==> config.mk <==
export PLATFORM = asap7
export DESIGN_NAME = ibus_fetch_ctrl
export DESIGN_NICKNAME = d
export VERILOG_FILES = /design/src/rtl/ibus_fetch_ctrl_pkg.sv /design/src/rtl/ibus_fetch_ctrl.sv
export SDC_FILE = /design/constraint.sdc
export NUM_CORES = 1
export LEC_CHECK = 0
export BUFFER_PORTS_ARGS = -buffer_cell BUFx2_ASAP7_75t_R
export CAP_MARGIN = 20
export CORE_MARGIN = 2
export CORE_UTILIZATION = 40
export CORNER = BC
export CTS_CLUSTER_DIAMETER = 25
export DETAILED_ROUTE_END_ITERATION = 6
export PLACE_DENSITY = 0.77
export SYNTH_ARGS = -nofsm -noshare
export SYNTH_HDL_FRONTEND = slang
export SYNTH_SLANG_ARGS = --single-unit
==> constraint.sdc <==
# times in ps, capacitances in fF
create_clock -name clk -period 300 [get_ports clk]
set_input_delay 45 -clock clk [delete_from_list [all_inputs] [get_ports clk]]
set_output_delay 45 -clock clk [all_outputs]
set_load 2 [all_outputs]
==> src/rtl/ibus_fetch_ctrl_pkg.sv <==
// ibus_fetch_ctrl_pkg: shared types for the instruction-bus fetch controller.
package ibus_fetch_ctrl_pkg;
  typedef logic [31:0] word_t;
  typedef enum logic [2:0] {IDLE, REQ, WAIT, DONE, DISCARD} fetch_ctrl_state_t;
  localparam logic [15:0] DISCARD_MAX = 16'hFFFF;
endpackage

==> src/rtl/ibus_fetch_ctrl.sv <==
// ibus_fetch_ctrl: issues one aligned ibus read per fetch PC, forwards data, drops stale responses.
module ibus_fetch_ctrl
  import ibus_fetch_ctrl_pkg::*;
#(
  parameter int DATA_W     = 64,
  parameter int ALIGN_BITS = 3
) (
  input  logic              clk,
  input  logic              reset,
  input  word_t             pc_in,
  input  logic              pc_valid,
  input  logic              stall,
  input  logic              flush,
  output logic              pc_accept,
  output logic              fetch_busy,
  output logic              ibus_req,
  output word_t             ibus_addr,
  input  logic              ibus_addr_ok,
  input  logic              ibus_data_ok,
  input  logic [DATA_W-1:0] ibus_rdata,
  output logic              inst_ibus_data_ok,
  output logic [DATA_W-1:0] inst_ibus_data,
  output logic              inst_ibus_index,
  output logic [15:0]       discard_cnt
);
  fetch_ctrl_state_t state_q, state_d;
  word_t pc_q, pc_d;
  logic [15:0] cnt_q, cnt_d;
  logic acc, take, dok, unused_pc_bits;
  always_comb begin
    state_d  = state_q;
    pc_d     = pc_q;
    cnt_d    = cnt_q;
    take     = 1'b0;
    dok      = 1'b0;
    ibus_req = 1'b0;
    acc      = pc_valid & ~stall & ~flush;
    case (state_q)
      IDLE: take = acc;
      REQ: begin
        ibus_req = 1'b1;
        if (ibus_addr_ok) state_d = flush ? DISCARD : WAIT;
        else if (flush) state_d = IDLE;
      end
      WAIT: begin
        if (ibus_data_ok) begin
          dok     = ~flush;
          take    = acc;
          state_d = (~flush & stall) ? DONE : IDLE;
        end else if (flush) state_d = DISCARD;
      end
      DONE: begin
        take = acc;
        if (flush | (~stall & ~pc_valid)) state_d = IDLE;
      end
      DISCARD: begin
        // exactly one response is owed here, so flush cannot shorten the wait
        if (ibus_data_ok) begin
          state_d = IDLE;
          cnt_d   = cnt_q + {15'd0, cnt_q != DISCARD_MAX};
        end
      end
      default: state_d = IDLE;
    endcase
    if (take) begin
      pc_d    = pc_in;
      state_d = REQ;
    end
  end
  always_ff @(posedge clk or negedge reset) begin
    if (!reset) begin
      state_q <= IDLE;
      pc_q    <= '0;
      cnt_q   <= '0;
    end else begin
      state_q <= state_d;
      pc_q    <= pc_d;
      cnt_q   <= cnt_d;
    end
  end
  assign pc_accept         = take & reset;
  assign inst_ibus_data_ok = dok & reset;
  assign fetch_busy        = state_q != IDLE;
  assign ibus_addr         = {pc_q[31:ALIGN_BITS], {ALIGN_BITS{1'b0}}};
  assign inst_ibus_data    = ibus_rdata;
  assign inst_ibus_index   = pc_q[2];
  assign discard_cnt       = cnt_q;
  assign unused_pc_bits    = ^pc_q[1:0];
endmodule

==> metrics.md <==
| Metric | Value |
|---|---|
| Leading cell types in the layout, fill and taps excluded | BUFx2_ASAP7_75t_R, INVx1_ASAP7_75t_R, DFFASRHQNx1_ASAP7_75t_R, TIEHIx1_ASAP7_75t_R, NOR2x1_ASAP7_75t_R |
| Sum of internal, switching and leakage power | 1.00 mW |
| Count of unique library cells instantiated by Yosys | 28 |
| Area leader, netlist | DFFASRHQNx1_ASAP7_75t_R |
| CP startpoint kind | flip-flop |
| Global routing usage on M2 | 9.91% |
| Most frequent standard cell in the layout excluding fill and tap cells | BUFx2_ASAP7_75t_R |
| Synthesized netlist cell count | 307 |
| TritonCTS buffer count | 5 |
| Number of warning messages in the yosys log | 1 |
| Routability-driven placement congestion ratio | 0.522 |
| Number of maximum-capacitance constraint violations | 0 |
| Buffer type at the clock tree root | BUFx2_ASAP7_75t_R |
| Worst-Skew Late Latency | 41 ps |
| Area added between synthesis and finish | 14.5% |
| Combined buffer and inverter count along the critical path | 2 |
| Final Critical Period | 260 ps |
| Pin count of the biggest net entering global routing | 61 |
| Final setup fails | 0 |
| GR Util M3 | 8.74% |
| M4 GRT Util | 2.68% |
| Via count | 2576 |
| Y dimension of the die | 13.9 um |
| Final setup skew | 4.05 ps |
| CP Capture Type | output pin |
| Number of nets still failing antenna checks after routing | 0 |
| Leakage component of the power | 19.7 nW |
| TritonCTS clock tree | done |
| Sequential cell area | 18.6 um^2 |
| Post-DP HPWL | 681 um |
| Via count of the first global-routing pass | 2449 |
| Combined area of all synthesized cells | 39.5 um^2 |
| IR Drop Worst-Case VDD | 0.00541 V |
| Setup TNS | 0 ps |
| Cell type of the slowest stage on the worst timing path | DFFASRHQNx1_ASAP7_75t_R |
| Family with the most delay on the worst path | flip-flops |
| Timing-limited maximum frequency | 3.84 GHz |
| Synthesis-stage register bit count | 49 |
| H-tree depth | 2 |
| Path class of the lowest-slack min-delay path | in -> reg |
| Die area | 194 um^2 |
| I/O pin count | 220 |
| Postcts setup bufs | 0 |
| Std-Cell Core Area | 96.1 um^2 |
| Sink count of the clock tree | 49 |
| Sequential element share of the synthesized area | 47.0% |
| Overflow left after global routing | 0 |
| Hold Violations, Final | 0 |
| Max clock buf depth | 2 |
| Row Count | 36 |
| Final net count | 479 |
| Port buffer count | 86 |
| Largest incremental delay on the critical path | 65 ps |
| Overall global routing resource usage | 4.95% |
| Drt wl/cell | 1.84 um |
| Crit-path max FO | 8 |
| Initial standard-cell utilization of the core | 41.1% |
| Final wirelength | 824 um |
| Gr busiest metal | M2 |
| Power density normalized to cell area | 22100 nW/um^2 |
| Setup repair after global routing missed its margin | no |
| Global-route wire length before repair | 1.26 mm |
| Worst slew slack as a fraction of its limit | 64.0% |
| Final critical-path share of the clock period | 86.8% |
| Die X | 13.9 um |
| Worst endpoint data arrival time | 216 ps |
| Area taken by multi-input logic gates | 12.7 um^2 |
| Synth top area cells | DFFASRHQNx1_ASAP7_75t_R, BUFx2_ASAP7_75t_R, NOR2x1_ASAP7_75t_R |
| Antenna diode instance count | 0 |
| Post-cts resize count | 0 |
| Total iterations of the first detailed-routing run | 2 |
| Status | finished clean |
| Cts-stage hold buffer count | 0 |
| Crit path cell chain | INVx1 > OR3x1 > OA211x2 > AND2x2 > BUFx2 |
| Max-slew violations | 0 |
| Top-area cell type share of the netlist area | 47.0% |
| Layout cell share with drive strength beyond 1 | 30.9% |
| Starting DRT DRC Count | 77 |
| Required time at the endpoint of the critical path | 255 ps |
| DR vias/cell | 5.76 |
| CTS clk-pin slew, worst paths | 30 ps |
| DRC violations left | 0 |
| Crit Path Category | reg -> out |
| Synthesized area divided by synthesized cell count | 0.129 um^2 |
| Slew at the pin closest to its max-slew limit | 115 ps |
| Count of fill cells added during filler insertion | 513 |
[per-layer routing]
metal | routed length [um] | up-vias
M3 | 351 | 145
M2 | 288 | 1287
M4 | 93 | 147
M1 | - | 967
M5 | 83 | 30
M7 | 0 | -
M6 | 7 | 0
[worst reg2reg max path: stages (launching register included)]
cell and delay [ps]:
DFFASRHQNx1_ASAP7_75t_R 65, INVx1_ASAP7_75t_R 25, OR3x1_ASAP7_75t_R 24, OA211x2_ASAP7_75t_R 30, BUFx6f_ASAP7_75t_R 24, NOR2x1_ASAP7_75t_R 48, AO21x1_ASAP7_75t_R 14
[kinds of logic (layout without fill, tap and decap cells)]
logic type	count (synthesis)	in the layout	share of synthesized area, %
xor+xnor	12	12	4.91
buf+inv	131	149	20.6
simple gates	72	72	17.3
other cells	2	52	0.221
flops	49	49	47.0
compound gates	41	41	9.97
[per-stage QoR]
step           hold WS, ps  area, um^2  util (%)  instances  setup slack [ps]
3_5_place_dp          39.9        44.6      46.4        441              72.7
5_1_grt               9.64        45.2      47.1        447              28.3
2_1_floorplan         28.1        41.7         -        357              66.4
4_1_cts               12.4        45.2      47.1        447              38.6
3_3_place_gp          39.5        44.6      46.4        441              74.7
6_report              13.3        45.2      47.1        447              39.5
[power breakdown]
part / total (mW) / internal [mW] / switching [mW]
Combinational: 0.437 / 0.229 / 0.208
Sequential: 0.447 / 0.360 / 0.0868
Clock: 0.117 / 0.0454 / 0.0718
[layout make-up]
cell class	instances	share of cell area, %
clock buffer	6	1.32
tap	72	4.64
multi-input combinational	125	28.1
sequential	49	41.1
inverter	54	5.22
timing repair buffer	89	14.6
tie	52	5.03
[sequential cells by signal, indices dropped and copies added (netlist names)]
register and cells:
discard_cnt 16, state_q 3, pc_q 30
[worst paths after layout]
kind                       slack, ps             from  cells after the start               to
max                               40       state_q[0]                      5        pc_accept
min                               13        pc_in[21]                      2         pc_q[21]
max reg2reg                       57       state_q[0]                      6         pc_q[11]
min reg2reg                       40  discard_cnt[15]                      1  discard_cnt[15]
max in group asynchronous        253            reset                      2         pc_q[28]
min in group asynchronous         20            reset                      2   discard_cnt[2]
[synth_stat cells (all sizes together)]
cell	number
TIEHI	1
OR4	9
AO221	1
INV	54
NAND2	3
AOI21	1
AND3	5
AO21	33
OR3	7
AND5	2
AO211	1
DFFASRHQN	49
NOR3	2
NOR2	34
OA21	2
AND4	3
XNOR2	12
OR2	1
BUF	77
OA211	1
OR5	3
TIELO	1
AND2	3
OAI21	2
Power figures use the tool's default switching activity.
